<file path="src/rtl/vga_frame_sink.sv">
// VGA receive monitor: locks to sync timing, rebuilds pixel coordinates,
// streams active pixels and checks frame geometry with a per-frame checksum.
module vga_frame_sink #(
  parameter int H_ACTIVE = 640,
  parameter int H_TOTAL  = 800,
  parameter int V_ACTIVE = 480,
  parameter int V_TOTAL  = 525,
  parameter int CKSUM_W  = 16,
  parameter int CW       = 10
) (
  input  logic               clk,
  input  logic               reset,
  input  logic               pix_en,
  input  logic               hsync,
  input  logic               vsync,
  input  logic               blank_b,
  input  logic [7:0]         r,
  input  logic [7:0]         g,
  input  logic [7:0]         b,
  output logic               pix_valid,
  output logic [CW-1:0]      pix_x,
  output logic [CW-1:0]      pix_y,
  output logic [23:0]        pix_rgb,
  output logic               frame_done,
  output logic [CKSUM_W-1:0] frame_sum,
  output logic               locked,
  output logic               err_hcount,
  output logic               err_vcount,
  output logic               err_active,
  output logic [7:0]         err_count
);

  typedef enum logic [1:0] {SEARCH, ALIGN, LOCK} state_t;

  localparam logic [CW:0]   HT = (CW+1)'(H_TOTAL);
  localparam logic [CW:0]   VT = (CW+1)'(V_TOTAL);
  localparam logic [CW-1:0] HA = CW'(H_ACTIVE);
  localparam logic [CW-1:0] VA = CW'(V_ACTIVE);

  function automatic logic [CW-1:0] sat_inc(input logic [CW-1:0] v);
    return (v == '1) ? v : v + 1'b1;
  endfunction

  state_t             state;
  logic               hs_q;
  logic               vs_q;
  logic [CW-1:0]      hcnt;
  logic [CW-1:0]      vcnt;
  logic [CW-1:0]      ax;
  logic [CW-1:0]      ay;
  logic [CKSUM_W-1:0] acc;

  logic               hfall;
  logic               vfall;
  logic               is_lock;
  logic               cap;
  logic [CW:0]        hlen;
  logic               hbad;
  logic [CW-1:0]      vcnt_close;
  logic               vbad;
  logic               ax_nz;
  logic               ax_bad;
  logic [CW-1:0]      ay_hf;
  logic               ay_bad;
  logic [CW-1:0]      x_cur;
  logic [CW-1:0]      y_cur;
  logic [CW-1:0]      ax_next;
  logic [9:0]         rgb_sum;
  logic [CKSUM_W-1:0] acc_close;
  logic               e_h;
  logic               e_v;
  logic               e_a;
  logic [1:0]         n_err;
  logic [8:0]         cnt_sum;
  logic [7:0]         cnt_next;

  assign hfall      = hs_q & ~hsync;
  assign vfall      = vs_q & ~vsync;
  assign is_lock    = (state == LOCK);
  assign cap        = is_lock & blank_b;
  assign hlen       = {1'b0, hcnt} + 1'b1;
  assign hbad       = (hlen != HT);
  // a coincident hsync fall closes the last line of the closing frame
  assign vcnt_close = hfall ? sat_inc(vcnt) : vcnt;
  assign vbad       = ({1'b0, vcnt_close} != VT);
  assign ax_nz      = (ax != '0);
  assign ax_bad     = ax_nz && (ax != HA);
  assign ay_hf      = (hfall && ax_nz) ? sat_inc(ay) : ay;
  assign ay_bad     = (ay_hf != VA);
  assign x_cur      = hfall ? '0 : ax;
  assign y_cur      = vfall ? '0 : ay_hf;
  assign ax_next    = blank_b ? sat_inc(x_cur) : x_cur;
  assign rgb_sum    = {2'b0, r} + {2'b0, g} + {2'b0, b};
  assign acc_close  = cap ? acc + CKSUM_W'(rgb_sum) : acc;

  assign e_h = is_lock & hfall & hbad;
  assign e_v = is_lock & vfall & vbad;
  assign e_a = is_lock & ((hfall & ax_bad) | (vfall & ~vbad & ay_bad));

  assign n_err    = {1'b0, e_h} + {1'b0, e_v} + {1'b0, e_a};
  assign cnt_sum  = {1'b0, err_count} + {7'b0, n_err};
  assign cnt_next = cnt_sum[8] ? 8'hff : cnt_sum[7:0];

  assign locked = is_lock;

  always_ff @(posedge clk) begin
    if (reset) begin
      state      <= SEARCH;
      hs_q       <= 1'b0;
      vs_q       <= 1'b0;
      hcnt       <= '0;
      vcnt       <= '0;
      ax         <= '0;
      ay         <= '0;
      acc        <= '0;
      pix_valid  <= 1'b0;
      pix_x      <= '0;
      pix_y      <= '0;
      pix_rgb    <= '0;
      frame_done <= 1'b0;
      frame_sum  <= '0;
      err_hcount <= 1'b0;
      err_vcount <= 1'b0;
      err_active <= 1'b0;
      err_count  <= '0;
    end else begin
      pix_valid  <= 1'b0;
      frame_done <= 1'b0;
      err_hcount <= 1'b0;
      err_vcount <= 1'b0;
      err_active <= 1'b0;
      if (pix_en) begin
        hs_q       <= hsync;
        vs_q       <= vsync;
        hcnt       <= hfall ? '0 : sat_inc(hcnt);
        vcnt       <= vfall ? '0 : vcnt_close;
        ax         <= ax_next;
        ay         <= y_cur;
        acc        <= vfall ? '0 : acc_close;
        err_hcount <= e_h;
        err_vcount <= e_v;
        err_active <= e_a;
        err_count  <= cnt_next;
        if (cap) begin
          pix_valid <= 1'b1;
          pix_x     <= x_cur;
          pix_y     <= y_cur;
          pix_rgb   <= {r, g, b};
        end
        if (vfall) begin
          unique case (state)
            SEARCH: state <= ALIGN;
            ALIGN: begin
              if (!vbad) state <= LOCK;
            end
            LOCK: begin
              if (vbad) begin
                state <= ALIGN;
              end else begin
                frame_done <= 1'b1;
                frame_sum  <= acc_close;
              end
            end
            default: state <= SEARCH;
          endcase
        end
      end
    end
  end

endmodule

</file>
<file path="config.mk">
export PLATFORM = ihp-sg13g2
export DESIGN_NAME = vga_frame_sink
export DESIGN_NICKNAME = d
export VERILOG_FILES = /design/src/rtl/vga_frame_sink.sv
export SDC_FILE = /design/constraint.sdc
export NUM_CORES = 1
export LEC_CHECK = 0
export BUFFER_PORTS_ARGS = -buffer_cell sg13g2_buf_2
export CORE_MARGIN = 20
export CORE_UTILIZATION = 45
export DETAILED_ROUTE_END_ITERATION = 7
export PLACE_DENSITY = 0.67
export SYNTH_ARGS = -nofsm -noshare
export SYNTH_HDL_FRONTEND = slang
export SYNTH_SLANG_ARGS = --single-unit
</file>
<file path="constraint.sdc">
create_clock -name clk -period 3.4 [get_ports clk]
set_input_delay 0 -clock clk [delete_from_list [all_inputs] [get_ports clk]]
set_output_delay 0 -clock clk [all_outputs]
set_load 0.03 [all_outputs]
</file>
==> results.py, run 1 <==
metrics = {
    "run_status": {
        "outcome": "finished, violations left",
        "violations": "fanout limit",
    },
    "sta": {
        "hold_viol_final": 0,
        "skew_ns": 0.00653,
        "fmax_ghz": 0.347,
        "tightest_slew_ns": 0.381,
        "fin_tns_setup_ns": 0,
        "slew_headroom_pct": 84.8,
        "slew_violations": 0,
        "min_period_ns": 2.88,
        "rsz0062_at_grt": "no",
        "setup_viol": 0,
        "drv_fanout": 1,
        "fin_crit_sh_pct": 84.8,
    },
    "routing": {
        "routed_wl_um": 30500,
        "drtIter0Drc": 397,
        "num_vias": 7631,
        "wl_per_cell_um": 22.8,
        "ant_nets": 0,
        "dr.pass1.iters": 4,
        "via_per_inst": 5.70,
        "route.detailed.drc": 0,
    },
    "clocking": {
        "ctsHoldBuffers": 30,
        "numCtsBuffers": 49,
        "ctsRootBufferMaster": "buf_8",
        "post_cts_resize_count": 0,
        "clkSinkCount": 133,
        "clock_latency_ns": 0.37,
        "cts_tree": "built",
        "post_cts.repair.setup_buffers": 0,
        "htreeDepth": 5,
        "cts.clk_slew.worst_paths_ns": 0.02,
        "clockBufferDepth": 3,
    },
    "grt": {
        "busiest_layer": "Metal2",
        "grt_start_max_net_pins": 17,
        "grt_first_pass_wirelength_um": 48700,
        "grt-ovfl-total": 0,
        "use_metal3_pct": 13.6,
        "global_route.usage.metal4_pct": 0.0719,
        "grt_antenna_before_repair": 0,
        "gr-usage-all-layers_pct": 8.35,
        "groute.layer.metal2.usage_pct": 20.5,
        "grt_pass1_vias": 7840,
    },
    "worst_hold_path": {
        "hold_start": "g[1]",
        "whs_path_depth": 4,
        "holdPathEnd": "pix_rgb[9]$_SDFFE_PP0P_",
        "hp-class": "in2reg",
    },
    "place": {
        "dp_hpwl_um": 23000,
        "gp_routability_congestion": 0.487,
        "numPortBuffers": 103,
        "dpl_cell_area_um2": 16500,
    },
    "pwr": {
        "p_clk_share_pct": 45.0,
        "seq_power_share_pct": 48.4,
        "pwr-share-comb_pct": 6.5,
        "power.leakage_nw": 959,
        "power_density_nw_per_um2": 238,
        "p_sw_uw": 767,
        "p_int_mw": 3.64,
        "sw_frac_of_total_pct": 17.4,
        "ir_worst_vdd_v": 0.00506,
    },
    "floorplanning": {
        "die_w_um": 222,
        "die_h_um": 222,
        "die_area_um2": 49400,
        "initial_core_util_pct": 46.2,
        "tapCellCount": 0,
        "ioPinCount": 104,
        "num_rows": 47,
        "core_um2": 32300,
    },
    "logic_synthesis": {
        "ys_ff_latch": 133,
        "synthCells": 1047,
        "synth_area_per_cell_um2": 14.3,
        "yosysUniqueCellTypes": 35,
        "syn_area_um2": 14900,
        "ys.flop_type": "dfrbpq_1",
        "synth-warning-count": 1,
        "ys_seq_area_share_pct": 43.6,
    },
    "critical_path": {
        "r2r_end": "frame_sum[14]$_SDFFE_PP0P_",
        "r2r_setup_slack_ns": 0.52,
        "start_kind": "primary input",
        "cp.required_ns": 3.65,
        "worst_ep_arrival_time_ns": 3.13,
        "cp_max_fo": 8,
        "reg2reg_depth": 14,
        "endpoint_kind": "flop",
        "r2r-start": "acc[2]$_SDFFE_PP0P_",
        "criticalPathCategory": "in2reg",
    },
    "cells_and_area": {
        "nNetsFinal": 1365,
        "areaGrowthSynthToFinish_pct": 24.0,
        "drive_gt1_share_pct": 11.9,
        "design_area_um2": 18500,
        "diodes": 0,
    },
    "flow_run": {
        "drv_cap": 0,
    },
}
-- cell usage in the layout, fill, tap and decap left out, drive strengths merged, types with 8 or more instances in the layout --
master       count
buf            216
nand2          145
a21oi          141
dfrbpq         133
tiehi          133
nor2            91
o21ai           78
inv             57
xnor2           51
nand3           39
dlygate4sd3     30
nor3            30
and2            27
a21o            24
a22oi           21
a221oi          16
nor2b           13
or2             13
nand2b          12
nand4           11
nor4            11
and3             9
nand3b           9
or3              8
-- cells by family after synthesis --
family,after synthesis,share of synthesized area [%]
other,1,0.0486
xor gates and xnor gates,57,5.54
and+or+nand+nor,426,24.3
DFF,133,43.6
muxes,6,0.729
AOI/OAI and AO/OA,280,18.5
buffers and inverters,144,7.18
-- power by group through the flow --
stage          combinational (mW)  sequential (mW)  clock, mW
2_1_floorplan               0.207             2.15          0
3_3_place_gp                0.255             2.15          0
3_5_place_dp                0.259             2.15          0
4_1_cts                     0.283             2.13       2.01
5_1_grt                     0.319             2.13       2.09
6_report                    0.288             2.13       1.98
-- final cells by class --
type / instances / area (um^2)
fill: 1802 / 13800
multi-input combinational: 769 / 7340
sequential: 133 / 6520
timing repair buffer: 197 / 1890
clock buffer: 49 / 1500
tie: 133 / 965
inverter: 52 / 283
clock inverter: 5 / 27.2
-- worst max-delay path by stage --
| stage | from | endpoint | cells past startpoint |
|---|---|---|---|
| finish | r[1] | frame_sum[14]$_SDFFE_PP0P_ | 16 |
| global route | acc[2]$_SDFFE_PP0P_ | frame_sum[14]$_SDFFE_PP0P_ | 14 |
| CTS | acc[2]$_SDFFE_PP0P_ | frame_sum[14]$_SDFFE_PP0P_ | 14 |
| detailed placement | acc[2]$_SDFFE_PP0P_ | frame_sum[14]$_SDFFE_PP0P_ | 14 |
| global placement | acc[2]$_SDFFE_PP0P_ | frame_sum[14]$_SDFFE_PP0P_ | 14 |
| floorplan | acc[2]$_SDFFE_PP0P_ | frame_sum[14]$_SDFFE_PP0P_ | 17 |
-- registers in the layout, indices dropped and copies added, names as in the netlist, 8 cells and up --
signal	flops
err_count	8
frame_sum	16
pix_y	10
hcnt	10
acc	16
ay	10
vcnt	10
ax	10
pix_x	10
pix_rgb	24
-- through the flow --
step / hold WS (ns) / setup slack [ns] / utilization, % / cells / total power [mW]
6_report: 0.201 / 0.518 / 57.3 / 1338 / 4.40
2_1_floorplan: 0.106 / 1.13 / - / 1179 / 2.35
3_5_place_dp: 0.188 / 0.597 / 51.1 / 1254 / 2.41
5_1_grt: 0.208 / 0.260 / 57.3 / 1338 / 4.54
3_3_place_gp: 0.191 / 0.670 / 51.1 / 1254 / 2.40
4_1_cts: 0.177 / 0.554 / 57.3 / 1338 / 4.43
-- per-layer routing --
metal | share of wire, % | wire length [um]
Metal4 | 2.5 | 773
Metal3 | 45 | 13600
Metal2 | 53 | 16100
Metal5 | 0.0033 | 1
-- synthesized netlist by cell type (16+ instances only) --
library cell / count / area, um^2
nand2_1: 145 / 1050
a21oi_1: 138 / 1250
dfrbpq_1: 133 / 6520
nor2_1: 90 / 653
o21ai_1: 78 / 708
buf_1: 74 / 537
inv_1: 52 / 283
xnor2_1: 51 / 740
nand3_1: 39 / 354
nor3_1: 29 / 263
and2_1: 27 / 245
a21o_1: 24 / 305
a22oi_1: 21 / 228
a221oi_1: 16 / 232
-- worst max-delay path: stages --
cell and delay [ns]:
dlygate4sd3_1 0.35, buf_2 0.09, buf_1 0.17, o21ai_1 0.20, a221oi_1 0.25, xnor2_1 0.19
nor3_2 0.08, o21ai_1 0.21, a221oi_1 0.23, a21o_1 0.16, a22oi_1 0.22, a22oi_1 0.13
or3_1 0.21, o21ai_1 0.33, mux2_1 0.24, nor2_1 0.05
No activity file was read; power rests on OpenSTA's default activity.
==> inputs of run 2 (changes only) <==
--- a/config.mk
+++ b/config.mk
@@ -5,11 +5,12 @@
 export SDC_FILE = /design/constraint.sdc
 export NUM_CORES = 1
 export LEC_CHECK = 0
+export ABC_AREA = 1
 export BUFFER_PORTS_ARGS = -buffer_cell sg13g2_buf_2
 export CORE_MARGIN = 20
 export CORE_UTILIZATION = 45
 export DETAILED_ROUTE_END_ITERATION = 7
-export PLACE_DENSITY = 0.67
+export PLACE_DENSITY = 0.68
 export SYNTH_ARGS = -nofsm -noshare
 export SYNTH_HDL_FRONTEND = slang
 export SYNTH_SLANG_ARGS = --single-unit
==> constraint.sdc (replaced) <==
create_clock -name clk -period 2.99 [get_ports clk]
set_input_delay 0 -clock clk [delete_from_list [all_inputs] [get_ports clk]]
set_output_delay 0 -clock clk [all_outputs]
set_load 0.03 [all_outputs]
==> results.py, run 2 <==
metrics = {
    "worst_hold_path": {
        "whs_path_depth": 4,
        "holdPathEnd": "pix_rgb[22]$_SDFFE_PP0P_",
        "hold_start": "r[6]",
        "hp-class": "in2reg",
    },
    "floorplanning": {
        "die_area_um2": 44700,
        "die_h_um": 212,
        "num_rows": 44,
        "die_w_um": 212,
        "initial_core_util_pct": 46.5,
        "tapCellCount": 0,
        "ioPinCount": 104,
        "core_um2": 28500,
    },
    "logic_synthesis": {
        "yosysUniqueCellTypes": 30,
        "synth_area_leaders": "dfrbpq_1 (49%), o21ai_1 (7.7%), a21oi_1 (7.5%)",
        "ys.flop_type": "dfrbpq_1",
        "syn_area_um2": 13200,
        "synth_area_per_cell_um2": 14.6,
        "synth_simple_gate_area_share_pct": 20.5,
        "synth_top_area_share_pct": 49.2,
        "synth-warning-count": 1,
        "synth_comb_area_leader": "simple AND/OR/NAND/NOR gates",
        "netlist_top_cells_count": "dfrbpq_1 (133), nand2_1 (125), inv_1 (112), o21ai_1 (112), a21oi_1 (110)",
        "yosysTopAreaCell": "dfrbpq_1",
        "synthMostInstantiatedCell": "dfrbpq_1",
        "synth_xor_area_share_pct": 6.25,
        "ys_seq_area_share_pct": 49.2,
        "ys_ff_latch": 133,
        "synth_compound_area_share_pct": 17.2,
        "synthCells": 906,
        "synthMuxAreaShare_pct": 0,
    },
    "clocking": {
        "ctsRootBufferMaster": "buf_8",
        "clock_latency_ns": 0.37,
        "htreeDepth": 5,
        "clkSinkCount": 133,
        "cts.clk_slew.worst_paths_ns": 0.03,
        "ctsHoldBuffers": 30,
        "cts_tree": "built",
        "post_cts.repair.setup_buffers": 0,
        "numCtsBuffers": 49,
        "post_cts_resize_count": 0,
        "clockBufferDepth": 3,
    },
    "critical_path": {
        "r2r_setup_slack_ns": 0.49,
        "cp_max_fo": 8,
        "worst_ep_arrival_time_ns": 2.73,
        "r2r_end": "err_count[5]$_SDFFE_PP0P_",
        "reg2reg_depth": 19,
        "r2r-start": "hs_q$_SDFFE_PP0P_",
        "criticalPathCategory": "reg2reg",
        "endpoint_kind": "flop",
        "start_kind": "flop",
        "cp.required_ns": 3.22,
    },
    "grt": {
        "grt-ovfl-total": 0,
        "groute.layer.metal2.usage_pct": 19.5,
        "grt_pass1_vias": 6793,
        "use_metal3_pct": 13.3,
        "global_route.usage.metal4_pct": 0.139,
        "busiest_layer": "Metal2",
        "gr-usage-all-layers_pct": 8.07,
        "grt_antenna_before_repair": 0,
        "grt_first_pass_wirelength_um": 42300,
        "grt_start_max_net_pins": 17,
    },
    "place": {
        "dp_hpwl_um": 20500,
        "gp_routability_congestion": 0.503,
        "dp_cells": 1152,
        "numPortBuffers": 103,
    },
    "pwr": {
        "ir_worst_vdd_v": 0.00323,
        "pwr-share-comb_pct": 5.9,
        "p_clk_share_pct": 45.3,
        "p_int_mw": 4.13,
        "power.leakage_nw": 796,
        "p_sw_uw": 847,
        "sw_frac_of_total_pct": 17.0,
        "power_density_nw_per_um2": 289,
        "seq_power_share_pct": 48.8,
    },
    "routing": {
        "num_vias": 6609,
        "wl_per_cell_um": 21.9,
        "ant_nets": 0,
        "routed_wl_um": 27000,
        "via_per_inst": 5.35,
        "drtIter0Drc": 284,
        "route.detailed.drc": 0,
        "dr.pass1.iters": 4,
    },
    "sta": {
        "slew_headroom_pct": 81.0,
        "min_period_ns": 2.50,
        "holdWs_ns": 0.198,
        "drv_fanout": 1,
        "fmax_ghz": 0.400,
        "fin_crit_sh_pct": 83.6,
        "skew_ns": 0.0109,
        "slew_violations": 0,
        "rsz0062_at_grt": "no",
        "setup_viol": 0,
        "tightest_slew_ns": 0.477,
        "hold_viol_final": 0,
        "fin_tns_setup_ns": 0,
    },
    "cells_and_area": {
        "reg.largest.list": "pix_rgb (24), acc (16), frame_sum (16)",
        "largest-register": "pix_rgb",
        "fin_cells": 1236,
        "diodes": 0,
        "nNetsFinal": 1263,
        "drive_gt1_share_pct": 14.9,
        "final_cell_mix": "dfrbpq_1 (133), tiehi (133), nand2_1 (125), inv_1 (117), o21ai_1 (112)",
        "largest_reg_flops": 24,
        "utilization_pct": 60.5,
        "areaGrowthSynthToFinish_pct": 30.2,
    },
    "run_status": {
        "violations": "fanout limit",
        "outcome": "finished, violations left",
    },
    "flow_run": {
        "drv_cap": 0,
    },
}
## run 2: changes by cell type after synthesis, moves of 12 or more
| cell | delta |
|---|---|
| a21o_1 | -18 |
| a21oi_1 | -28 |
| a22oi_1 | -18 |
| and2_1 | -25 |
| buf_1 | -39 |
| inv_1 | +60 |
| nand2_1 | -20 |
| nor2_1 | -33 |
| o21ai_1 | +34 |
| or2_1 | -12 |
## run 2: layer usage
layer / routed length, um / vias to the layer above
Metal5: 0 / -
Metal4: 490 / 0
Metal3: 12300 / 95
Metal2: 14200 / 2899
Metal1: - / 3615
## run 2: cell type report
class	instances	area, um^2
multi-input combinational	620	5820
timing repair buffer	179	1760
clock inverter	5	27.2
sequential	133	6520
clock buffer	49	1500
tie	133	965
inverter	117	646
fill	1580	11300
## run 2: kinds of logic (layout without fill, tap and decap cells)
kind of cell	after synthesis	count (layout)
other cells	1	133
flops	133	133
buf+inv	152	350
compound gates	242	242
xor+xnor	57	57
simple gates	321	321
## run 2: power groups by stage
| stage | clock, mW | combinational (mW) | sequential, mW |
|---|---|---|---|
| CTS | 2.28 | 0.289 | 2.43 |
| global placement | 0 | 0.261 | 2.45 |
| finish | 2.25 | 0.293 | 2.43 |
| floorplan | 0 | 0.197 | 2.45 |
| global route | 2.37 | 0.328 | 2.43 |
| detailed placement | 0 | 0.263 | 2.45 |
## run 2: worst max-delay path, cell delays in order, from the launching register on
cell and delay (ns):
dfrbpq_1 0.19, nand2b_2 0.10, inv_2 0.13, nand3_1 0.13, nand2b_2 0.17, nor2_2 0.08
nand2_2 0.09, nor2_2 0.14, a21oi_2 0.06, nor4_2 0.14, nand3_1 0.11, nor3_2 0.11
nand2_2 0.08, nand2_1 0.05, nand2_2 0.07, a21oi_1 0.12, a21oi_2 0.07, nor3_2 0.19
nand4_1 0.21, a21oi_1 0.12
## run 2: how the worst max path moves through the flow
stage,slack (ns),startpoint,depth (start not counted),to
3_3_place_gp,0.60,hs_q$_SDFFE_PP0P_,19,err_count[4]$_SDFFE_PP0P_
5_1_grt,0.16,hs_q$_SDFFE_PP0P_,21,err_count[5]$_SDFFE_PP0P_
2_1_floorplan,0.93,hs_q$_SDFFE_PP0P_,19,err_count[4]$_SDFFE_PP0P_
6_report,0.49,hs_q$_SDFFE_PP0P_,19,err_count[5]$_SDFFE_PP0P_
3_5_place_dp,0.48,hs_q$_SDFFE_PP0P_,19,err_count[5]$_SDFFE_PP0P_
4_1_cts,0.48,hs_q$_SDFFE_PP0P_,19,err_count[5]$_SDFFE_PP0P_
## run 2: through the flow
| stage | worst slack [ns] | total power [mW] | cell area, um^2 |
|---|---|---|---|
| finish | 0.491 | 4.98 | 17200 |
| global route | 0.163 | 5.13 | 17200 |
| CTS | 0.476 | 5.00 | 17200 |
| detailed placement | 0.482 | 2.71 | 15200 |
| global placement | 0.601 | 2.71 | 15200 |
| floorplan | 0.933 | 2.65 | 14200 |
==> inputs of run 3 (changes only) <==
==> constraint.sdc (replaced) <==
create_clock -name clk -period 2.5 [get_ports clk]
set_input_delay 0 -clock clk [delete_from_list [all_inputs] [get_ports clk]]
set_output_delay 0 -clock clk [all_outputs]
set_load 0.03 [all_outputs]
==> results.py, run 3 (synthesis results as in run 2) <==
metrics = {
    "cells_and_area": {
        "n_fill_cell": 1518,
        "diodes": 0,
        "areaGrowthSynthToFinish_pct": 32.0,
        "largest_reg_flops": 24,
        "nNetsFinal": 1285,
        "layout.area.seq_um2": 6520,
        "largest-register": "pix_rgb",
        "multi_input_area_um2": 5860,
        "final_cell_mix": "tiehi (133), dfrbpq_1 (132), nand2_1 (123), inv_1 (116), o21ai_1 (112)",
        "reg.largest.list": "pix_rgb (24), acc (16), frame_sum (16)",
        "drive_gt1_share_pct": 16.0,
        "final_common_cell": "tiehi",
    },
    "grt": {
        "grt_pass1_vias": 6691,
        "grt_antenna_before_repair": 0,
        "grt-ovfl-total": 0,
        "grt_first_pass_wirelength_um": 42100,
        "grt_start_max_net_pins": 17,
        "gr-usage-all-layers_pct": 8.08,
    },
    "worst_hold_path": {
        "holdPathEnd": "err_count[3]$_SDFFE_PP0P_",
        "whs_path_depth": 3,
        "hold_start": "reset",
        "hp-class": "in2reg",
    },
    "clocking": {
        "clock_latency_ns": 0.37,
        "htreeDepth": 5,
        "cts_tree": "built",
        "clockBufferDepth": 3,
        "clkSinkCount": 133,
        "cts.clk_slew.worst_paths_ns": 0.02,
        "ctsRootBufferMaster": "buf_8",
        "numCtsBuffers": 49,
    },
    "routing": {
        "routed_wl_um": 27000,
        "dr.pass1.iters": 4,
        "via_per_inst": 5.26,
        "ant_nets": 0,
        "wl_per_cell_um": 21.5,
        "num_vias": 6616,
        "metal2Wirelength_um": 14400,
        "wl_metal4_um": 461,
        "drtIter0Drc": 282,
        "wl_metal3_um": 12200,
        "route.detailed.drc": 0,
    },
    "sta": {
        "drv_fanout": 1,
        "slew_violations": 0,
        "holdWs_ns": 0.159,
        "setup_viol": 0,
        "skew_ns": 0.00457,
        "hold_viol_final": 0,
        "fin_crit_sh_pct": 93.5,
        "fmax_ghz": 0.428,
        "tightest_slew_ns": 0.348,
        "slew_headroom_pct": 86.1,
        "rsz0062_at_grt": "yes",
        "fin_tns_setup_ns": 0,
        "min_period_ns": 2.34,
    },
    "critical_path": {
        "path_buf_inv": 3,
        "worst_ep_arrival_time_ns": 2.58,
        "cp_cell_sequence": "nand2b_2 -> inv_2 -> nand3_1 -> nand2b_2 -> nor2_2 -> nand2_2 -> inv_2 -> nand2_2 -> nor2_2 -> inv_1 -> a21oi_2 -> nand3b_1 -> nor3_2 -> nand2_2 -> nand2_1 -> nand2_2 -> a21oi_1 -> a21oi_2 -> nor3_2 -> nand4_1 -> a21oi_1",
        "startpoint": "hs_q$_SDFFE_PP0P_",
        "reg2reg_depth": 21,
        "cp.required_ns": 2.74,
        "endpoint_kind": "flop",
        "path_delay_family": "simple AND/OR/NAND/NOR gates",
        "r2r_setup_slack_ns": 0.16,
        "r2r_end": "err_count[5]$_SDFFE_PP0P_",
        "start_kind": "flop",
        "path_common_cell": "nand2_2",
        "cp_slowest_cell": "nand4_1",
        "cp_max_fo": 4,
        "criticalPathCategory": "reg2reg",
        "r2r-start": "hs_q$_SDFFE_PP0P_",
        "slowest_delay_ns": 0.23,
        "cp.depth": 21,
    },
    "floorplanning": {
        "die_area_um2": 44700,
        "tapCellCount": 0,
        "die_h_um": 212,
        "die_w_um": 212,
        "ioPinCount": 104,
        "initial_core_util_pct": 46.5,
        "num_rows": 44,
        "core_um2": 28500,
    },
    "pwr": {
        "p_total_mw": 5.94,
        "ir_worst_vdd_v": 0.00397,
        "power.leakage_nw": 793,
        "power_density_nw_per_um2": 340,
    },
    "place": {
        "dp_hpwl_um": 20800,
        "gp_routability_congestion": 0.505,
        "numPortBuffers": 103,
    },
    "run_status": {
        "outcome": "finished, violations left",
        "violations": "fanout limit",
    },
    "flow_run": {
        "drv_cap": 0,
    },
}
-- run 3: worst max path at each step --
stage                            endpoint  slack [ns]
6_report        err_count[5]$_SDFFE_PP0P_        0.16
5_1_grt         err_count[4]$_SDFFE_PP0P_       -0.03
4_1_cts         err_count[4]$_SDFFE_PP0P_        0.12
3_5_place_dp         acc[15]$_SDFFE_PP0P_        0.14
3_3_place_gp   frame_sum[15]$_SDFFE_PP0P_        0.22
2_1_floorplan   err_count[4]$_SDFFE_PP0P_        0.44
-- run 3: layout make-up --
type,instances,share of cell area [%]
Clock buffer,49,8.61
Clock inverter,5,0.156
Inverter,117,3.71
Multi-Input combinational cell,620,33.5
Sequential cell,133,37.3
Tie cell,133,5.52
Timing Repair Buffer,201,11.2
-- run 3: report_power, final --
group,internal (mW),switching [mW]
registers,2.90,0.00650
clock network,1.90,0.776
logic,0.141,0.212
-- run 3: repair_timing --
action | CTS | global route
setup buffers | 0 | 10
hold endpoints to repair | 42 | 0
endpoints found under the setup margin | 0 | 12
gates resized for setup | 0 | 11
hold buffers | 29 | 0
-- run 3: through the flow --
stage	setup slack (ns)	util, %	instance area (um^2)	cells
global route	-0.0292	61.3	17500	1258
floorplan	0.443	-	14200	1038
detailed placement	0.145	53.8	15300	1165
global placement	0.225	53.8	15300	1164
CTS	0.123	60.8	17300	1248
finish	0.161	61.3	17500	1258
-- run 3: layer usage --
layer	track usage [%]	part of all wire [%]	vias up
Metal5	0	0	-
Metal1	-	-	3649
Metal4	0	1.7	0
Metal2	19.7	53	2887
Metal3	13.3	45	80
-- run 3: worst min-delay path, delay by kind of cell --
kind	cells	cell delay, ns
buffers and inverters	2	0.45
AOI/OAI and AO/OA	1	0.04
